**src/rtl/reset_seq_pkg.sv**
```systemverilog
// Shared types and helpers for the reset sequencer.
package reset_seq_pkg;

  typedef enum logic [1:0] {
    HOLD    = 2'd0,
    RELEASE = 2'd1,
    DONE    = 2'd2
  } seq_state_t;

  localparam int EVENT_CNT_W = 16;

  // Counter width for a count range of n; never narrower than one bit.
  function automatic int cnt_width(int n);
    return (n < 2) ? 1 : $clog2(n);
  endfunction

endpackage

```
**src/rtl/reset_req_sync.sv**
```systemverilog
// Async-clear synchroniser for one active-low reset request. The request
// itself clears the chain, so assertion is immediate and release is synchronous.
module reset_req_sync #(
  parameter int SYNC_STAGES = 2
) (
  input  logic i_clk,
  input  logic i_rstn,
  input  logic i_req_n,
  output logic o_req_n
);

  logic [SYNC_STAGES-1:0] sync_q;
  logic                   clr_n;

  assign clr_n = i_rstn & i_req_n;

  // Shift ones in once both the master reset and the request are released.
  always_ff @(posedge i_clk or negedge clr_n) begin
    if (!clr_n) sync_q <= '0;
    else        sync_q <= {sync_q[SYNC_STAGES-2:0], 1'b1};
  end

  assign o_req_n = sync_q[SYNC_STAGES-1];

endmodule

```
**src/rtl/reset_sequencer.sv**
```systemverilog
// Master reset sequencer: merges primary, requested and software resets,
// enforces a minimum assertion width and releases the outputs in order,
// one STAGE_DELAY apart, each through an RST_PIPE_LENGTH fanout pipeline.
// Optional feature: define RESET_SEQ_EVENT_CNT_EN to add o_event_cnt, a
// saturating count of re-entries into HOLD from RELEASE or DONE.
//
// state   | meaning
// HOLD    | all outputs held in reset, counting the minimum assertion width
// RELEASE | outputs being released one per STAGE_DELAY cycles
// DONE    | every output released; waits for a new reset request
module reset_sequencer
  import reset_seq_pkg::*;
#(
  parameter int NUM_INPUT_RESETS  = 1,
  parameter int NUM_OUTPUT_RESETS = 4,
  parameter int MIN_ASSERT_CYCLES = 16,
  parameter int STAGE_DELAY       = 8,
  parameter int SYNC_STAGES       = 2,
  parameter int RST_PIPE_LENGTH   = 2
) (
  input  logic                         i_clk,
  input  logic                         i_rstn,
  input  logic [NUM_INPUT_RESETS-1:0]  i_rstn_array,
  input  logic                         i_sw_rst_req,
  output logic [NUM_OUTPUT_RESETS-1:0] o_rstn_array,
  output logic                         o_reset_done,
`ifdef RESET_SEQ_EVENT_CNT_EN
  output logic [EVENT_CNT_W-1:0]       o_event_cnt,
`endif
  output logic [1:0]                   o_seq_state
);

  localparam int HOLD_W  = cnt_width(MIN_ASSERT_CYCLES);
  localparam int STAGE_W = cnt_width(STAGE_DELAY);

  logic [NUM_INPUT_RESETS-1:0]  synced;
  logic                         req_n;
  logic                         restart;
  seq_state_t                   state_q;
  logic [HOLD_W-1:0]            hold_cnt_q;
  logic [STAGE_W-1:0]           stage_cnt_q;
  logic [NUM_OUTPUT_RESETS-1:0] rel_vec_q;
  logic [NUM_OUTPUT_RESETS-1:0] rel_first_d;
  logic [NUM_OUTPUT_RESETS-1:0] rel_next_d;
  logic [NUM_OUTPUT_RESETS-1:0] pipe_q [RST_PIPE_LENGTH];
  logic                         done_q;

  for (genvar g = 0; g < NUM_INPUT_RESETS; g++) begin : g_sync
    reset_req_sync #(.SYNC_STAGES(SYNC_STAGES)) u_sync (
      .i_clk   (i_clk),
      .i_rstn  (i_rstn),
      .i_req_n (i_rstn_array[g]),
      .o_req_n (synced[g])
    );
  end

  assign req_n   = &synced;
  assign restart = ~req_n | i_sw_rst_req;

  // Release vector is a thermometer from bit 0; the next stage is one shift up.
  always_comb begin
    rel_first_d    = '0;
    rel_first_d[0] = 1'b1;
    rel_next_d     = rel_vec_q | (rel_vec_q << 1);
  end

  // Sequencer FSM, counters, release vector and output pipelines.
  always_ff @(posedge i_clk or negedge i_rstn) begin
    if (!i_rstn) begin
      state_q     <= HOLD;
      hold_cnt_q  <= '0;
      stage_cnt_q <= '0;
      rel_vec_q   <= '0;
      done_q      <= 1'b0;
      for (int s = 0; s < RST_PIPE_LENGTH; s++) pipe_q[s] <= '0;
    end else if (restart) begin
      // Assertion bypasses the pipeline so every output drops together.
      state_q     <= HOLD;
      hold_cnt_q  <= '0;
      stage_cnt_q <= '0;
      rel_vec_q   <= '0;
      done_q      <= 1'b0;
      for (int s = 0; s < RST_PIPE_LENGTH; s++) pipe_q[s] <= '0;
    end else begin
      pipe_q[0] <= rel_vec_q;
      for (int s = 1; s < RST_PIPE_LENGTH; s++) pipe_q[s] <= pipe_q[s-1];
      done_q <= pipe_q[RST_PIPE_LENGTH-1][NUM_OUTPUT_RESETS-1];
      case (state_q)
        HOLD: begin
          if (hold_cnt_q == HOLD_W'(MIN_ASSERT_CYCLES - 1)) begin
            hold_cnt_q <= '0;
            rel_vec_q  <= rel_first_d;
            state_q    <= (NUM_OUTPUT_RESETS == 1) ? DONE : RELEASE;
          end else begin
            hold_cnt_q <= hold_cnt_q + HOLD_W'(1);
          end
        end
        RELEASE: begin
          if (stage_cnt_q == STAGE_W'(STAGE_DELAY - 1)) begin
            stage_cnt_q <= '0;
            rel_vec_q   <= rel_next_d;
            if (rel_next_d[NUM_OUTPUT_RESETS-1]) state_q <= DONE;
          end else begin
            stage_cnt_q <= stage_cnt_q + STAGE_W'(1);
          end
        end
        DONE: ;
        default: state_q <= HOLD;
      endcase
    end
  end

`ifdef RESET_SEQ_EVENT_CNT_EN
  logic [EVENT_CNT_W-1:0] event_cnt_q;

  // Count re-entries into HOLD from an active sequence; saturates at all-ones.
  always_ff @(posedge i_clk or negedge i_rstn) begin
    if (!i_rstn) begin
      event_cnt_q <= '0;
    end else if (restart && (state_q == RELEASE || state_q == DONE) &&
                 (event_cnt_q != {EVENT_CNT_W{1'b1}})) begin
      event_cnt_q <= event_cnt_q + EVENT_CNT_W'(1);
    end
  end

  assign o_event_cnt = event_cnt_q;
`endif

  assign o_rstn_array = pipe_q[RST_PIPE_LENGTH-1];
  assign o_reset_done = done_q;
  assign o_seq_state  = state_q;

endmodule

```
**config.mk**
```make
export PLATFORM = ihp-sg13g2
export DESIGN_NAME = reset_sequencer
export DESIGN_NICKNAME = d
export VERILOG_FILES = /design/src/rtl/reset_seq_pkg.sv /design/src/rtl/reset_req_sync.sv /design/src/rtl/reset_sequencer.sv
export SDC_FILE = /design/constraint.sdc
export NUM_CORES = 1
export LEC_CHECK = 0
export ABC_AREA = 0
export BUFFER_PORTS_ARGS = -buffer_cell sg13g2_buf_2
export CAP_MARGIN = 5
export CORE_AREA = 24 24 87 90
export DETAILED_ROUTE_END_ITERATION = 16
export DIE_AREA = 0 0 111 114
export HOLD_SLACK_MARGIN = 0.08
export PLACE_DENSITY = 0.66
export REMOVE_ABC_BUFFERS = 1
export SYNTH_ARGS = -nofsm -noshare
export SYNTH_HDL_FRONTEND = slang
export SYNTH_HIERARCHICAL = 1
export SYNTH_SLANG_ARGS = --single-unit
```
**constraint.sdc**
```tcl
create_clock -name i_clk -period 1.6 [get_ports i_clk]
set_input_delay 0.16 -clock i_clk [delete_from_list [all_inputs] [get_ports i_clk]]
set_output_delay 0.16 -clock i_clk [all_outputs]
set_load 0.01 [all_outputs]
```
**ihp-sg13g2_excerpts/config.mk**
```make
# From ihp-sg13g2/config.mk (excerpt)
# A value set with ?= is a default, which the design's own settings replace.
export DONT_USE_CELLS += \
sg13g2_lgcp_1 \
sg13g2_sighold \
sg13g2_slgcp_1 \
sg13g2_dfrbp_2
export IO_PLACER_V ?= Metal2
export IO_PLACER_H ?= Metal3
export CORE_MARGIN ?= 17.5
export PLACE_DENSITY ?= 0.65
export MIN_ROUTING_LAYER    ?= Metal2
export MAX_ROUTING_LAYER    ?= Metal5
```
**ihp-sg13g2_excerpts/tech.lef**
```lef
# From ihp-sg13g2/lef/sg13g2_tech.lef (excerpt)
LAYER Metal2
  TYPE ROUTING ;
  DIRECTION VERTICAL ;
  PITCH 0.48 ;
  WIDTH 0.20 ;
END Metal2
LAYER Metal3
  TYPE ROUTING ;
  DIRECTION HORIZONTAL ;
  PITCH 0.42 ;
  WIDTH 0.20 ;
END Metal3
LAYER Metal4
  TYPE ROUTING ;
  DIRECTION VERTICAL ;
  PITCH 0.48 ;
  WIDTH 0.20 ;
END Metal4
LAYER Metal5
  TYPE ROUTING ;
  DIRECTION HORIZONTAL ;
  PITCH 0.42 ;
  WIDTH 0.20 ;
END Metal5
# From ihp-sg13g2/lef/sg13g2_stdcell.lef (excerpt)
SITE CoreSite
  CLASS CORE ;
  SIZE 0.48 BY 3.78 ;
END CoreSite
```
**ihp-sg13g2_excerpts/setRC.tcl**
```tcl
# From ihp-sg13g2/setRC.tcl (excerpt)
# Resistance in kohm and capacitance in pF, per um of wire. Final timing uses extracted values instead.
set_layer_rc -layer Metal2 -resistance 2.53519E-03 -capacitance 1.69121E-04
set_layer_rc -layer Metal3 -resistance 1.54329E-03 -capacitance 1.82832E-04
set_layer_rc -layer Metal4 -resistance 6.31424E-04 -capacitance 1.66454E-04
set_layer_rc -layer Metal5 -resistance 6.84051E-04 -capacitance 8.57431E-05
set_wire_rc -signal -resistance 2.07259E-03 -capacitance 1.73072E-04
set_wire_rc -clock -resistance 2.48603E-03 -capacitance 1.44812E-04
```
**ihp-sg13g2_excerpts/cells.lib**
```liberty
/* An excerpt, not the whole library; the values are those that the flow read. Cells: for some kinds
   of gate, the type with the most total area after synthesis of run 1. It also covers part of the
   worst setup path after synthesis of run 1. Delay tables are given for some arcs of that path, cut
   to the rows and columns near its slews and loads. Where several tables fit an arc's edges, the
   slowest sets its delay; tables that set no delay on this path are left out. The other tables are
   samples, cut to their first index points. Everything else is left out. */
/* ihp-sg13g2/lib/sg13g2_stdcell_typ_1p20V_25C.lib */
library (sg13g2_stdcell_typ_1p20V_25C) {
  delay_model : table_lookup;
  capacitive_load_unit (1,pf);
  leakage_power_unit : "1pW";
  time_unit : "1ns";
  voltage_unit : "1V";
  nom_temperature : 25;
  nom_voltage : 1.2;
  operating_conditions (sg13g2_stdcell_typ_1p20V_25C) {
    process : 1;
    temperature : 25;
    voltage : 1.2;
  }
  lu_table_template (TIMING_DELAY_7x7ds1) {
    variable_1 : input_net_transition;
    variable_2 : total_output_net_capacitance;
  }
  power_lut_template (passive_POWER_7x1ds1) {
    variable_1 : input_transition_time;
  }
  cell (sg13g2_a21oi_1) {
    area : 9.072;
    cell_leakage_power : 114.477;
    pin (Y) {
      direction : "output";
      function : "!((A1*A2)+B1)";
    }
    pin (A1) {
      direction : "input";
      capacitance : 0.00301392;
      rise_capacitance : 0.00298592;
      fall_capacitance : 0.00304192;
    }
    pin (A2) {
      direction : "input";
      capacitance : 0.00304949;
      rise_capacitance : 0.00309582;
      fall_capacitance : 0.00300316;
    }
    pin (B1) {
      direction : "input";
      capacitance : 0.00287829;
      rise_capacitance : 0.0029488;
      fall_capacitance : 0.00280779;
    }
  }
  cell (sg13g2_a22oi_1) {
    area : 10.8486;
    pin (Y) {
      direction : "output";
      function : "!((A1*A2)+(B1*B2))";
      timing () {
        related_pin : "A2";
        timing_sense : negative_unate;
        timing_type : combinational;
        when : "(A1 * B1)";
        cell_fall (TIMING_DELAY_7x7ds1) {
          index_1 ("0.0186, 0.0966, 0.174");
          index_2 ("0.001, 0.0234");
          values ( \
            "0.0483823, 0.143352", \
            "0.0785711, 0.180684", \
            "0.0991092, 0.213344" \
          );
        }
      }
    }
    pin (A1) {
      direction : "input";
      capacitance : 0.00310361;
      rise_capacitance : 0.00308057;
      fall_capacitance : 0.00312665;
    }
    pin (A2) {
      direction : "input";
      capacitance : 0.00309569;
      rise_capacitance : 0.00314706;
      fall_capacitance : 0.00304433;
    }
    pin (B1) {
      direction : "input";
      capacitance : 0.00303787;
      rise_capacitance : 0.00317505;
      fall_capacitance : 0.0029007;
    }
    pin (B2) {
      direction : "input";
      capacitance : 0.00301539;
      rise_capacitance : 0.00307879;
      fall_capacitance : 0.002952;
    }
  }
  cell (sg13g2_and2_1) {
    area : 9.072;
    cell_leakage_power : 137.61;
    pin (X) {
      direction : "output";
      function : "(A*B)";
    }
    pin (A) {
      direction : "input";
      capacitance : 0.00254256;
      rise_capacitance : 0.00254437;
      fall_capacitance : 0.00254074;
    }
    pin (B) {
      direction : "input";
      capacitance : 0.00253612;
      rise_capacitance : 0.0025895;
      fall_capacitance : 0.00248274;
    }
  }
  cell (sg13g2_and3_1) {
    area : 12.7008;
    pin (X) {
      direction : "output";
      function : "(A*B*C)";
      timing () {
        related_pin : "B";
        timing_sense : positive_unate;
        timing_type : combinational;
        cell_rise (TIMING_DELAY_7x7ds1) {
          index_1 ("0.0966, 0.174, 0.3294");
          index_2 ("0.001, 0.0234");
          values ( \
            "0.129781, 0.205969", \
            "0.152556, 0.230409", \
            "0.186527, 0.267492" \
          );
        }
      }
    }
    pin (A) {
      direction : "input";
      capacitance : 0.00253572;
      rise_capacitance : 0.0025286;
      fall_capacitance : 0.00254283;
    }
    pin (B) {
      direction : "input";
      capacitance : 0.00251441;
      rise_capacitance : 0.00255653;
      fall_capacitance : 0.00247229;
    }
    pin (C) {
      direction : "input";
      capacitance : 0.00252248;
      rise_capacitance : 0.00257661;
      fall_capacitance : 0.00246835;
    }
  }
  cell (sg13g2_dfrbpq_1) {
    area : 48.9888;
    cell_leakage_power : 510.516;
    pin (Q) {
      direction : "output";
      function : "IQ";
      timing () {
        related_pin : "CLK";
        timing_sense : non_unate;
        timing_type : rising_edge;
        cell_rise (TIMING_DELAY_7x7ds1) {
          index_1 ("0.0186, 0.0966");
          index_2 ("0.0234, 0.039");
          values ( \
            "0.221556, 0.264872", \
            "0.259702, 0.303134" \
          );
        }
      }
    }
    pin (CLK) {
      direction : "input";
      capacitance : 0.00276968;
      rise_capacitance : 0.00296935;
      fall_capacitance : 0.00253673;
      internal_power () {
        rise_power (passive_POWER_7x1ds1) {
          index_1 ("0.0186, 0.0966, 0.174");
          values ( \
            "0.0110468, 0.0106605, 0.0106869" \
          );
        }
      }
    }
    pin (D) {
      direction : "input";
      capacitance : 0.00141962;
      rise_capacitance : 0.00140953;
      fall_capacitance : 0.00142972;
    }
    pin (RESET_B) {
      direction : "input";
      capacitance : 0.00508666;
      rise_capacitance : 0.00509659;
      fall_capacitance : 0.00507838;
    }
    ff (IQ,IQN) {
      clear : "RESET_B'";
      clocked_on : "CLK";
      next_state : "D";
    }
  }
  cell (sg13g2_nor2_1) {
    area : 7.2576;
    cell_leakage_power : 82.9235;
    pin (Y) {
      direction : "output";
      function : "!(A+B)";
      timing () {
        related_pin : "B";
        timing_sense : negative_unate;
        timing_type : combinational;
        cell_rise (TIMING_DELAY_7x7ds1) {
          index_1 ("0.0186, 0.0966, 0.174");
          index_2 ("0.001, 0.0234");
          values ( \
            "0.0354437, 0.167884", \
            "0.0583183, 0.203188", \
            "0.0706742, 0.236449" \
          );
        }
      }
    }
    pin (A) {
      direction : "input";
      capacitance : 0.00304068;
      rise_capacitance : 0.00301218;
      fall_capacitance : 0.00306918;
    }
    pin (B) {
      direction : "input";
      capacitance : 0.00291906;
      rise_capacitance : 0.00299277;
      fall_capacitance : 0.00284534;
    }
  }
  cell (sg13g2_nor2b_2) {
    area : 12.7008;
    pin (Y) {
      direction : "output";
      function : "!(A+!B_N)";
      timing () {
        related_pin : "B_N";
        timing_sense : positive_unate;
        timing_type : combinational;
        cell_rise (TIMING_DELAY_7x7ds1) {
          index_1 ("0.0186, 0.0966, 0.174");
          index_2 ("0.001, 0.0468");
          values ( \
            "0.0785573, 0.213982", \
            "0.116584, 0.252127", \
            "0.14183, 0.278166" \
          );
        }
      }
    }
    pin (A) {
      direction : "input";
      capacitance : 0.00567165;
      rise_capacitance : 0.00582798;
      fall_capacitance : 0.00551533;
    }
    pin (B_N) {
      direction : "input";
      capacitance : 0.00268047;
      rise_capacitance : 0.00272502;
      fall_capacitance : 0.00263592;
    }
  }
  cell (sg13g2_xor2_1) {
    area : 14.5152;
    cell_leakage_power : 184.817;
    pin (X) {
      direction : "output";
      function : "(A^B)";
    }
    pin (A) {
      direction : "input";
      capacitance : 0.00574527;
      rise_capacitance : 0.00581365;
      fall_capacitance : 0.00567688;
    }
    pin (B) {
      direction : "input";
      capacitance : 0.00513561;
      rise_capacitance : 0.00521677;
      fall_capacitance : 0.00505445;
    }
  }
}
```
==> Cells and area after synthesis of run 1, for the excerpt's cell types <==
{ "synth_cell_usage": {"columns": ["cell", "n", "area_um2"], "rows": [
  ["dfrbpq_1", 24, 1175.7],
  ["and2_1", 10, 90.7],
  ["nor2_1", 10, 72.6],
  ["xor2_1", 5, 72.6],
  ["a21oi_1", 4, 36.3],
  ["and3_1", 2, 25.4],
  ["a22oi_1", 2, 21.7],
  ["nor2b_2", 1, 12.7],
  ["other types (16)", 29, 290.3],
  ["total", 87, 1798.0]
]} }

==> Worst setup path after synthesis of run 1, arc by arc <==
No wires, ideal clock.
{ "synth_path_start": {"path_type": "register -> register", "launch_clk_at_ns": 0.0000} }
{ "synth_path_arcs": {"columns": ["cell", "arc", "edges", "in_slew_ns", "fanout", "load_pF", "cell_delay_ns", "out_arrival_ns"], "rows": [
  ["dfrbpq_1", "CLK->Q", "rise->rise", 0.0000, 8, 0.0346, 0.2436, 0.2436],
  ["nor2b_2", "B_N->Y", "rise->rise", 0.1481, 5, 0.0168, 0.1803, 0.4239],
  ["and3_1", "B->X", "rise->rise", 0.1010, 2, 0.0063, 0.1491, 0.5730],
  ["a22oi_1", "A2->Y", "rise->fall", 0.0456, 1, 0.0028, 0.0669, 0.6399],
  ["nor2_1", "B->Y", "fall->rise", 0.0494, 1, 0.0014, 0.0470, 0.6869]
]} }
{ "synth_capture": {"t_arrival_ns": 0.6869, "required_ns": 1.4778, "path_slack_ns": 0.7909} }

==> results.py, run 1 <==
metrics = {
    "clock_tree": {
        "cts_tree": "done",
        "cts_buffers": 5,
        "clock_latency_ns": 0.20,
        "cts-resized-gates": 0,
        "ctsHoldBuffers": 0,
        "clk_pin_slew_ns": 0.07,
        "cts_root_buf": "buf_2",
        "h-tree-depth": 2,
        "post_cts.repair.setup_buffers": 0,
        "clock_tree.buffer_depth": 2,
        "cts_sinks": 24,
    },
    "critical_path": {
        "reg2reg_depth": 4,
        "cp_max_fo": 8,
        "arrival_ns": 0.97,
        "reg2reg_slack_ns": 0.70,
        "path_class": "flop to flop",
        "crit_required_ns": 1.68,
        "reg2reg_from": "o_seq_state[1]$_DFFE_PN0P_",
        "r2r_end": "hold_cnt_q[3]$_DFFE_PN0P_",
        "cp-end-kind": "flop",
        "worstSetupStartpointType": "flop",
    },
    "detailed_routing": {
        "num_vias": 606,
        "route.metal4.wl_um": 64,
        "ant_nets": 0,
        "metal3WireLength_um": 1041,
        "wirelength_metal2_um": 1175,
        "wire_per_inst_um": 22.58,
        "drt-pass1-iter-count": 4,
        "viasPerCell": 6.000,
        "drtIter0Drc": 34,
        "routed_wl_um": 2281,
        "drc": 0,
    },
    "timing": {
        "tns_ns": 0,
        "drv_fanout": 0,
        "relSlewSlack": 0.8985,
        "fmax_mhz": 1114,
        "rsz0062_at_grt": "no",
        "final_max_slew_viol_count": 0,
        "setup_viol": 0,
        "finalHoldViolCount": 0,
        "worstMarginPinSlew_ns": 0.2545,
        "post-route-period-util": 0.5611,
        "post-route-min-period_ns": 0.8977,
        "worst_hold_slack_ns": 0.1519,
        "skew_ns": 0.006377,
    },
    "die": {
        "row_count": 16,
        "ioPinCount": 11,
        "die_w_um": 111,
        "n_tap_cell": 0,
        "core-area_um2": 3803,
        "start_util": 0.4728,
        "die_area_um2": 12650,
        "die_h_um": 114,
    },
    "yosys": {
        "yosysSeqAreaShare": 0.6539,
        "ys_warn_count": 4,
        "synth_area_leaders": "dfrbpq_1 65%, and2_1 5.0%, nor2_1 4.0%, xor2_1 4.0%, a21oi_1 2.0%",
        "synth-xor-area-share": 0.05651,
        "synthMuxAreaShare": 0.01009,
        "synth-seq-cells": 24,
        "synth_area_um2": 1798,
        "synth_top_area_frac": 0.6539,
        "synth_comb_area_leader": "simple AND/OR/NAND/NOR gates",
        "netlist_instances": 87,
        "synthSimpleGateAreaFrac": 0.2170,
        "synth_compound_area_frac": 0.03225,
        "syn_area_per_cell_um2": 20.67,
        "synth_top_area_cell": "dfrbpq_1",
        "synth.distinct_cells": 24,
    },
    "final_layout": {
        "antenna_cells": 0,
        "utilization": 0.5067,
        "register_area_um2": 1176,
        "fin_nets": 107,
        "nFillCells": 215,
        "multi_input_area_um2": 567.9,
        "area_growth_pct": 7.164,
        "layout-drive-gt1-share": 0.1980,
    },
    "global_routing": {
        "grt_usage": 0.02786,
        "grt_pass1_wl_um": 3751,
        "antenna_found_initial": 0,
        "grt_max_degree": 9,
        "grt-ovfl-total": 0,
        "grt_pass1_vias": 650,
    },
    "placed_design": {
        "place.gp.congestion": 0.4879,
        "port_buffers": 10,
        "place_hpwl_um": 1750,
    },
    "power_and_ir_drop": {
        "clock_power_share": 0.176,
        "vdd_ir_drop_max_v": 0.002033,
        "swShare": 0.1308,
        "power_density_nw_per_um2": 521.0,
        "p_int_mw": 0.8724,
        "pwr-share-comb": 0.023,
        "leakage_nw": 124.9,
        "power_frac_seq": 0.801,
        "p_sw_mw": 0.1313,
    },
    "run": {
        "cap_violations": 0,
    },
    "status": {
        "run_status": "complete, no violations",
    },
    "min_path": {
        "hp-class": "input pin to asynchronous set/reset pin",
    },
}
-- cell families (layout without fill, tap and decap cells) --
| logic type | after synthesis | after routing |
|---|---|---|
| simple gates | 41 | 41 |
| flops | 24 | 24 |
| xor+xnor | 7 | 7 |
| buf+inv | 7 | 21 |
| compound gates | 6 | 6 |
| other cells | 1 | 1 |
| mux | 1 | 1 |
-- area by class of cell --
type | instances | area share
multi-input cells | 55 | 0.2947
inverters | 2 | 0.005650
flip-flops and latches | 24 | 0.6102
tie cells | 1 | 0.003766
repair buffers | 14 | 0.06215
clock buffers | 5 | 0.02354
-- through the flow --
step | power [mW] | instances | setup WS (ns) | cell area, um^2
final | 1.004 | 101 | 0.7023 | 1927
after global routing | 1.035 | 101 | 0.6380 | 1927
after CTS | 1.012 | 101 | 0.7022 | 1927
after detailed placement | 0.8424 | 96 | 0.7265 | 1882
after global placement | 0.8417 | 96 | 0.7335 | 1882
after floorplan | 0.8288 | 82 | 0.7888 | 1762
-- how the worst max path moves through the flow --
stage	endpoint	slack (ns)	cells after the start	start
floorplan	rel_vec_q[2]$_DFFE_PN0P_	0.79	4	o_seq_state[0]$_DFFE_PN0P_
global placement	rel_vec_q[3]$_DFFE_PN0P_	0.73	4	i_sw_rst_req
detailed placement	rel_vec_q[3]$_DFFE_PN0P_	0.73	4	i_sw_rst_req
CTS	hold_cnt_q[3]$_DFFE_PN0P_	0.70	4	o_seq_state[1]$_DFFE_PN0P_
global route	rel_vec_q[1]$_DFFE_PN0P_	0.64	4	o_seq_state[0]$_DFFE_PN0P_
finish	hold_cnt_q[3]$_DFFE_PN0P_	0.70	4	o_seq_state[1]$_DFFE_PN0P_
-- placed cells by master, fill, tap and decap left out --
cell and n:
nor2_2 2, tiehi 1, buf_2 15, xor2_1 5
nand3_1 2, nor2b_1 1, xnor2_1 2, or3_1 1
inv_1 2, nand2b_2 1, buf_1 4, nor2_1 10
or2_1 1, nand2b_1 1, nor2b_2 1, and2_1 10
mux2_1 1, a21oi_1 4, a22oi_1 2, dfrbpq_1 24
and3_1 2, nor4_2 1, nor3_1 2, nand2_1 3
nand4_1 3
-- routing by layer --
layer / up-vias / global-route usage / share of wire
Metal3: 7 / 0.04433 / 0.46
Metal2: 271 / 0.07057 / 0.52
Metal4: 0 / 0 / 0.028
Metal1: 328 / - / -
Metal5: - / 0 / 0
-- cells in the mapped netlist --
master,number
dfrbpq_1,24
and2_1,10
nor2_1,10
buf_1,5
xor2_1,5
a21oi_1,4
nand2_1,3
nand4_1,3
a22oi_1,2
and3_1,2
inv_1,2
nand3_1,2
nor2_2,2
nor3_1,2
xnor2_1,2
mux2_1,1
nand2b_1,1
nand2b_2,1
nor2b_1,1
nor2b_2,1
nor4_2,1
or2_1,1
or3_1,1
tiehi,1
-- registers in the layout (all words and copies together) (netlist names) --
register              count
hold_cnt_q                4
o_reset_done              1
g_sync.u_sync/sync_q      2
o_seq_state               2
stage_cnt_q               3
rel_vec_q                 4
o_rstn_array              4
pipe_q                    4
-- critical path, stage by stage, from the launching register on --
cell and delay (ns):
dfrbpq_1 0.27, nor2_2 0.15, nand4_1 0.17, xor2_1 0.13, nor2_1 0.06
-- power by group through the flow --
| stage | logic (mW) | registers, mW | clock network, mW |
|---|---|---|---|
| finish | 0.0227 | 0.804 | 0.177 |
| global route | 0.0256 | 0.802 | 0.208 |
| CTS | 0.0231 | 0.803 | 0.185 |
| detailed placement | 0.0230 | 0.819 | 0 |
| global placement | 0.0226 | 0.819 | 0 |
| floorplan | 0.00942 | 0.819 | 0 |
Power figures use the tool's default switching activity.
==> run 2: changes to the inputs <==
--- a/config.mk
+++ b/config.mk
@@ -5,14 +5,14 @@
 export SDC_FILE = /design/constraint.sdc
 export NUM_CORES = 1
 export LEC_CHECK = 0
-export ABC_AREA = 0
+export ABC_AREA = 1
 export BUFFER_PORTS_ARGS = -buffer_cell sg13g2_buf_2
 export CAP_MARGIN = 5
-export CORE_AREA = 24 24 87 90
+export CORE_MARGIN = 24
+export CORE_UTILIZATION = 51
 export DETAILED_ROUTE_END_ITERATION = 16
-export DIE_AREA = 0 0 111 114
 export HOLD_SLACK_MARGIN = 0.08
-export PLACE_DENSITY = 0.66
+export PLACE_DENSITY = 0.75
 export REMOVE_ABC_BUFFERS = 1
 export SYNTH_ARGS = -nofsm -noshare
 export SYNTH_HDL_FRONTEND = slang
==> constraint.sdc (replaced) <==
create_clock -name i_clk -period 0.8 [get_ports i_clk]
set_input_delay 0.08 -clock i_clk [delete_from_list [all_inputs] [get_ports i_clk]]
set_output_delay 0.08 -clock i_clk [all_outputs]
set_load 0.01 [all_outputs]
==> run 2 against run 1 <==
- the flow now finishes with violations (negative setup slack)
- via count is 48% higher
- total power is 120% higher
- die area is 4.3% lower
- cell count is 60% higher
- first-iteration DRC count grew to 2.6 times the previous value
- sequential cell count stayed put
- cell area is 24% higher
==> results.py, run 2 <==
metrics = {
    "final_layout": {
        "fin_nets": 168,
        "instances_no_fill": 162,
        "fin_area_um2": 2393,
        "area_growth_pct": 21.79,
        "multi_input_area_um2": 713.1,
        "register_area_um2": 1183,
        "layout_common_cells": "32 x buf_1, 20 x dfrbpq_1, 17 x nand2_1, 17 x buf_2, 12 x nand2_2",
        "layout-drive-gt1-share": 0.3333,
        "layout_commonest_cell": "buf_1",
        "antenna_cells": 0,
        "nFillCells": 170,
    },
    "global_routing": {
        "grt_max_degree": 9,
        "antenna_found_initial": 0,
        "grt-ovfl-total": 0,
        "grt_pass1_wl_um": 5313,
        "grt_usage": 0.04024,
        "grt_pass1_vias": 886,
    },
    "timing": {
        "fin_ws_ns": -0.08012,
        "finalHoldViolCount": 0,
        "drv_fanout": 0,
        "worstMarginPinSlew_ns": 0.1325,
        "setup_viol": 8,
        "post-route-min-period_ns": 0.8801,
        "tns_ns": -0.5286,
        "rsz0062_at_grt": "yes",
        "skew_ns": 0.01192,
        "final_max_slew_viol_count": 0,
        "relSlewSlack": 0.9471,
        "post-route-period-util": 1.100,
        "fmax_mhz": 1136,
    },
    "power_and_ir_drop": {
        "vdd_ir_drop_max_v": 0.006226,
        "total_power_mw": 2.236,
        "leakage_nw": 82.10,
        "swShare": 0.1708,
        "p_int_mw": 1.854,
        "power_density_nw_per_um2": 934.2,
        "pwr-share-comb": 0.095,
        "p_sw_mw": 0.3819,
        "power_frac_seq": 0.741,
        "clock_power_share": 0.164,
    },
    "placed_design": {
        "dp_cells": 147,
        "place.gp.congestion": 0.4867,
        "port_buffers": 10,
        "place_hpwl_um": 2456,
        "dpl_cell_area_um2": 2203,
    },
    "die": {
        "die_area_um2": 12120,
        "n_tap_cell": 0,
        "ioPinCount": 11,
        "start_util": 0.5597,
        "row_count": 15,
        "die_w_um": 110.1,
        "core-area_um2": 3511,
        "die_h_um": 110.1,
    },
    "yosys": {
        "synth_area_leaders": "dfrbpq_1 60%, nand2_1 8.5%, nor2_2 3.9%, nand2_2 3.3%, nand3_1 3.2%",
        "ys_warn_count": 4,
        "synth.distinct_cells": 20,
        "ys.flop_type": "dfrbpq_1",
        "synth.most_common_cell": "dfrbpq_1",
        "synth-seq-cells": 24,
        "yosysSeqAreaShare": 0.5984,
        "netlist_instances": 116,
        "synth_area_um2": 1965,
        "synth_commonest_cells": "24 x dfrbpq_1, 23 x nand2_1, 9 x inv_1",
        "synth_top_area_frac": 0.5984,
        "synth_top_area_cell": "dfrbpq_1",
        "syn_area_per_cell_um2": 16.94,
    },
    "detailed_routing": {
        "wire_per_inst_um": 21.52,
        "drc": 0,
        "drtIter0Drc": 89,
        "num_vias": 894,
        "drt-pass1-iter-count": 4,
        "ant_nets": 0,
        "routed_wl_um": 3486,
        "viasPerCell": 5.519,
    },
    "clock_tree": {
        "clk_pin_slew_ns": 0.08,
        "cts_tree": "done",
        "cts_sinks": 24,
        "h-tree-depth": 2,
        "cts_buffers": 5,
        "clock_tree.buffer_depth": 2,
        "clock_latency_ns": 0.20,
        "cts_root_buf": "buf_2",
    },
    "critical_path": {
        "crit_required_ns": 0.89,
        "worstSetupStartpointType": "flop",
        "cp_max_fo": 5,
        "path_class": "flop to flop",
        "cp-end-kind": "flop",
        "arrival_ns": 0.97,
    },
    "status": {
        "run_status": "complete, but fails checks",
        "violations": "negative setup slack",
    },
    "min_path": {
        "hp-class": "input pin to asynchronous set/reset pin",
    },
    "run": {
        "cap_violations": 0,
    },
}
[run 2: cell count changes after synthesis, sizes merged, moves of 5 or more]
| cell | change |
|---|---|
| nand3 | +5 |
| xor2 | -5 |
| and2 | -10 |
| inv | +10 |
| nor2b | +7 |
| nand2 | +26 |
[run 2: final cells by class]
class,instances,share of cell area
clock buffers,5,0.01895
tie cells,1,0.003033
multi-input cells,74,0.2980
repair buffers,46,0.1554
inverters,12,0.03033
flip-flops and latches,24,0.4943
[run 2: power groups by stage]
stage               sequential, mW  combinational (mW)  clock (mW)
global placement              1.68               0.170           0
global route                  1.65               0.234       0.428
finish                        1.66               0.212       0.367
detailed placement            1.68               0.177           0
floorplan                     1.69              0.0850           0
CTS                           1.66               0.184       0.378
[run 2: final timing paths]
kind / from / end / slack (ns) / depth (start not counted)
setup / recovery: o_seq_state[1]$_DFFE_PN0P_ / rel_vec_q[3]$_DFFE_PN0P_ / -0.08 / 7
hold / removal: i_rstn_array / g_sync[0].u_sync/sync_q[0]$_DFF_PN0_ / 0.12 / 3
setup reg to reg: o_seq_state[1]$_DFFE_PN0P_ / rel_vec_q[3]$_DFFE_PN0P_ / -0.08 / 7
hold reg to reg: g_sync[0].u_sync/sync_q[0]$_DFF_PN0_ / g_sync[0].u_sync/sync_q[1]$_DFF_PN0_ / 0.21 / 0
max in group asynchronous: i_rstn / o_rstn_array[3]$_DFF_PN0_ / 0.13 / 3
min in group i_clk: i_sw_rst_req / hold_cnt_q[0]$_DFFE_PN0P_ / 0.12 / 4
[run 2: stage by stage]
step / hold slack, ns / setup slack, ns / utilization
after floorplan: 0.1770 / 0.01513 / -
after global placement: 0.1896 / -0.03785 / 0.6274
after detailed placement: 0.1959 / -0.04430 / 0.6274
after CTS: 0.09205 / -0.02732 / 0.6548
after global routing: 0.1093 / -0.1385 / 0.6817
final: 0.1160 / -0.08012 / 0.6817
[run 2: repair_timing]
item                                   4_1_cts  5_1_grt
resized for setup                            9       10
setup endpoints to repair                    9       20
endpoints found under the hold margin        0        1
hold buffers                                 0        1
pin swaps                                    4        8
setup buffers                                3        7
[run 2: kinds of logic after synthesis]
| kind of cell | count (synthesis) | share of synthesized area |
|---|---|---|
| flip-flops | 24 | 0.5984 |
| AO/OA/AOI/OAI | 9 | 0.04613 |
| other | 1 | 0.003694 |
| buffers and inverters | 17 | 0.05817 |
| AND/OR/NAND/NOR | 65 | 0.2936 |
[run 2: critical path, cell delays in order, from the launching register on]
cell,delay (ns)
dfrbpq_2,0.22
nor2_2,0.11
buf_1,0.12
nand2_2,0.08
nor2_2,0.08
nor2_2,0.07
nand3_1,0.05
nand2_1,0.05
[run 2: metal layers]
metal / wire [um] / global-route usage / up-vias
Metal4: 107 / 0 / 0
Metal2: 1968 / 0.1021 / 400
Metal5: 0 / 0 / -
Metal1: - / - / 468
Metal3: 1410 / 0.06328 / 26
==> run 3: changes to the inputs <==
--- a/config.mk
+++ b/config.mk
@@ -14,6 +14,7 @@
 export HOLD_SLACK_MARGIN = 0.08
 export PLACE_DENSITY = 0.75
 export REMOVE_ABC_BUFFERS = 1
+export SKIP_LAST_GASP = 1
 export SYNTH_ARGS = -nofsm -noshare
 export SYNTH_HDL_FRONTEND = slang
 export SYNTH_HIERARCHICAL = 1
==> run 3 against run 2 <==
- the flow still finishes with violations (negative setup slack)
- via count fell by 0.45%
- routed wire length increased by 0.14%
- global-route usage unchanged
- register-to-register slack barely moved
- maximum frequency grew 1.0%
- sequential power hardly changed
- sequential share of layout area grew 0.15 points
- critical path type unchanged
==> results.py, run 3 (synthesized netlist as in run 2, its figures left out) <==
metrics = {
    "critical_path": {
        "worstSetupStartpointType": "flop",
        "arrival_ns": 0.96,
        "crit_required_ns": 0.89,
        "critical_path.max_stage_delay_ns": 0.21,
        "critical_path_buf_inv_count": 2,
        "cp-end-kind": "flop",
        "path_class": "flop to flop",
        "cp_cell_sequence": "nor2b_2 -> buf_1 -> nand2_1 -> buf_1 -> nand3_1 -> nand2_1",
        "critPathTopFamily": "simple AND/OR/NAND/NOR gates",
        "reg2reg_slack_ns": -0.07,
        "slowest_stage": "dfrbpq_1",
        "cp_max_fo": 4,
    },
    "global_routing": {
        "grt_pass1_vias": 886,
        "grt-ovfl-total": 0,
        "grt_usage": 0.04024,
        "grt_max_degree": 9,
        "grt_pass1_wl_um": 5313,
        "antenna_found_initial": 0,
    },
    "final_layout": {
        "nFillCells": 171,
        "utilization": 0.6796,
        "area_growth_pct": 21.42,
        "layout_commonest_cell": "buf_1",
        "antenna_cells": 0,
        "fin_nets": 168,
        "register_area_um2": 1183,
        "layout_common_cells": "32 x buf_1, 20 x dfrbpq_1, 18 x nand2_1",
        "multi_input_area_um2": 705.8,
        "fin_area_um2": 2386,
        "layout-drive-gt1-share": 0.3210,
    },
    "die": {
        "n_tap_cell": 0,
        "die_h_um": 110.1,
        "ioPinCount": 11,
        "core-area_um2": 3511,
        "start_util": 0.5597,
        "die_area_um2": 12120,
        "die_w_um": 110.1,
        "row_count": 15,
    },
    "run": {
        "cap_violations": 0,
    },
    "timing": {
        "skew_ns": 0.01184,
        "worst_hold_slack_ns": 0.1160,
        "finalHoldViolCount": 0,
        "fmax_mhz": 1148,
        "final_max_slew_viol_count": 0,
        "rsz0062_at_grt": "yes",
        "post-route-min-period_ns": 0.8711,
        "setup_viol": 8,
        "fin_ws_ns": -0.07114,
        "worstMarginPinSlew_ns": 0.1331,
        "relSlewSlack": 0.9469,
        "tns_ns": -0.4557,
        "drv_fanout": 0,
        "post-route-period-util": 1.089,
    },
    "detailed_routing": {
        "viasPerCell": 5.494,
        "num_vias": 890,
        "metal3WireLength_um": 1410,
        "wire_per_inst_um": 21.55,
        "ant_nets": 0,
        "route.metal4.wl_um": 118,
        "drt-pass1-iter-count": 4,
        "drc": 0,
        "drtIter0Drc": 98,
        "wirelength_metal2_um": 1962,
        "routed_wl_um": 3491,
    },
    "clock_tree": {
        "cts_buffers": 5,
        "clock_tree.buffer_depth": 2,
        "cts_sinks": 24,
        "cts_root_buf": "buf_2",
        "clock_latency_ns": 0.20,
        "cts_tree": "done",
        "clk_pin_slew_ns": 0.07,
        "h-tree-depth": 2,
    },
    "placed_design": {
        "dpl_cell_area_um2": 2203,
        "place.gp.congestion": 0.4867,
        "port_buffers": 10,
        "place_hpwl_um": 2456,
    },
    "power_and_ir_drop": {
        "leakage_nw": 82.28,
        "vdd_ir_drop_max_v": 0.007374,
        "power_density_nw_per_um2": 935.8,
        "total_power_mw": 2.233,
    },
    "status": {
        "violations": "negative setup slack",
        "run_status": "complete, but fails checks",
    },
    "min_path": {
        "hp-class": "input pin to asynchronous set/reset pin",
    },
}
[run 3: cell types whose count changed in the layout (fill, tap and decap cells not counted)]
cell     delta
nor2b_1     +1
nand2_2     -1
nor2b_2     -1
nand2_1     +1
[run 3: worst paths after layout]
check,startpoint,to,cells after the start
worst max register to register,g_sync[0].u_sync/sync_q[1]$_DFF_PN0_,rel_vec_q[3]$_DFFE_PN0P_,6
min in group i_clk,i_sw_rst_req,hold_cnt_q[0]$_DFFE_PN0P_,4
worst min register to register,g_sync[0].u_sync/sync_q[0]$_DFF_PN0_,g_sync[0].u_sync/sync_q[1]$_DFF_PN0_,0
worst min-delay path,i_rstn_array,g_sync[0].u_sync/sync_q[0]$_DFF_PN0_,3
max in group asynchronous,i_rstn,o_rstn_array[3]$_DFF_PN0_,3
worst max-delay path,g_sync[0].u_sync/sync_q[1]$_DFF_PN0_,rel_vec_q[3]$_DFFE_PN0P_,6
[run 3: final cells by class]
type                            instances  share of cell area
Clock buffer                            5             0.01901
Inverter                               12             0.03042
Multi-Input combinational cell         74              0.2958
Sequential cell                        24              0.4958
Tie cell                                1            0.003042
Timing Repair Buffer                   46              0.1559
[run 3: repair_timing]
action / CTS / global route
hold buffers: 0 / 1
hold endpoints to repair: 0 / 1
setup endpoints to repair: 9 / 20
resized for setup: 9 / 8
setup buffers: 3 / 7
pin swaps: 4 / 8
[run 3: power breakdown]
group,switching [mW],internal (mW)
combinational,0.124,0.0848
clock,0.241,0.125
sequential,0.0148,1.64
[run 3: worst min-delay path: cells and delay by family]
family                 cells  cell delay, ns
buffers and inverters      2            0.10
and+or+nand+nor            1            0.05
[run 3: metrics by stage]
step,cells,worst slack (ns)
after floorplan,111,0.01513
after global placement,147,-0.03785
after detailed placement,147,-0.04430
after CTS,155,-0.02732
after global routing,162,-0.1385
final,162,-0.07114
[run 3: routing by layer]
layer,global-route usage,vias up,share of wire
Metal1,-,468,-
Metal2,0.1021,394,0.56
Metal3,0.06328,28,0.40
Metal4,0,0,0.034
Metal5,0,-,0
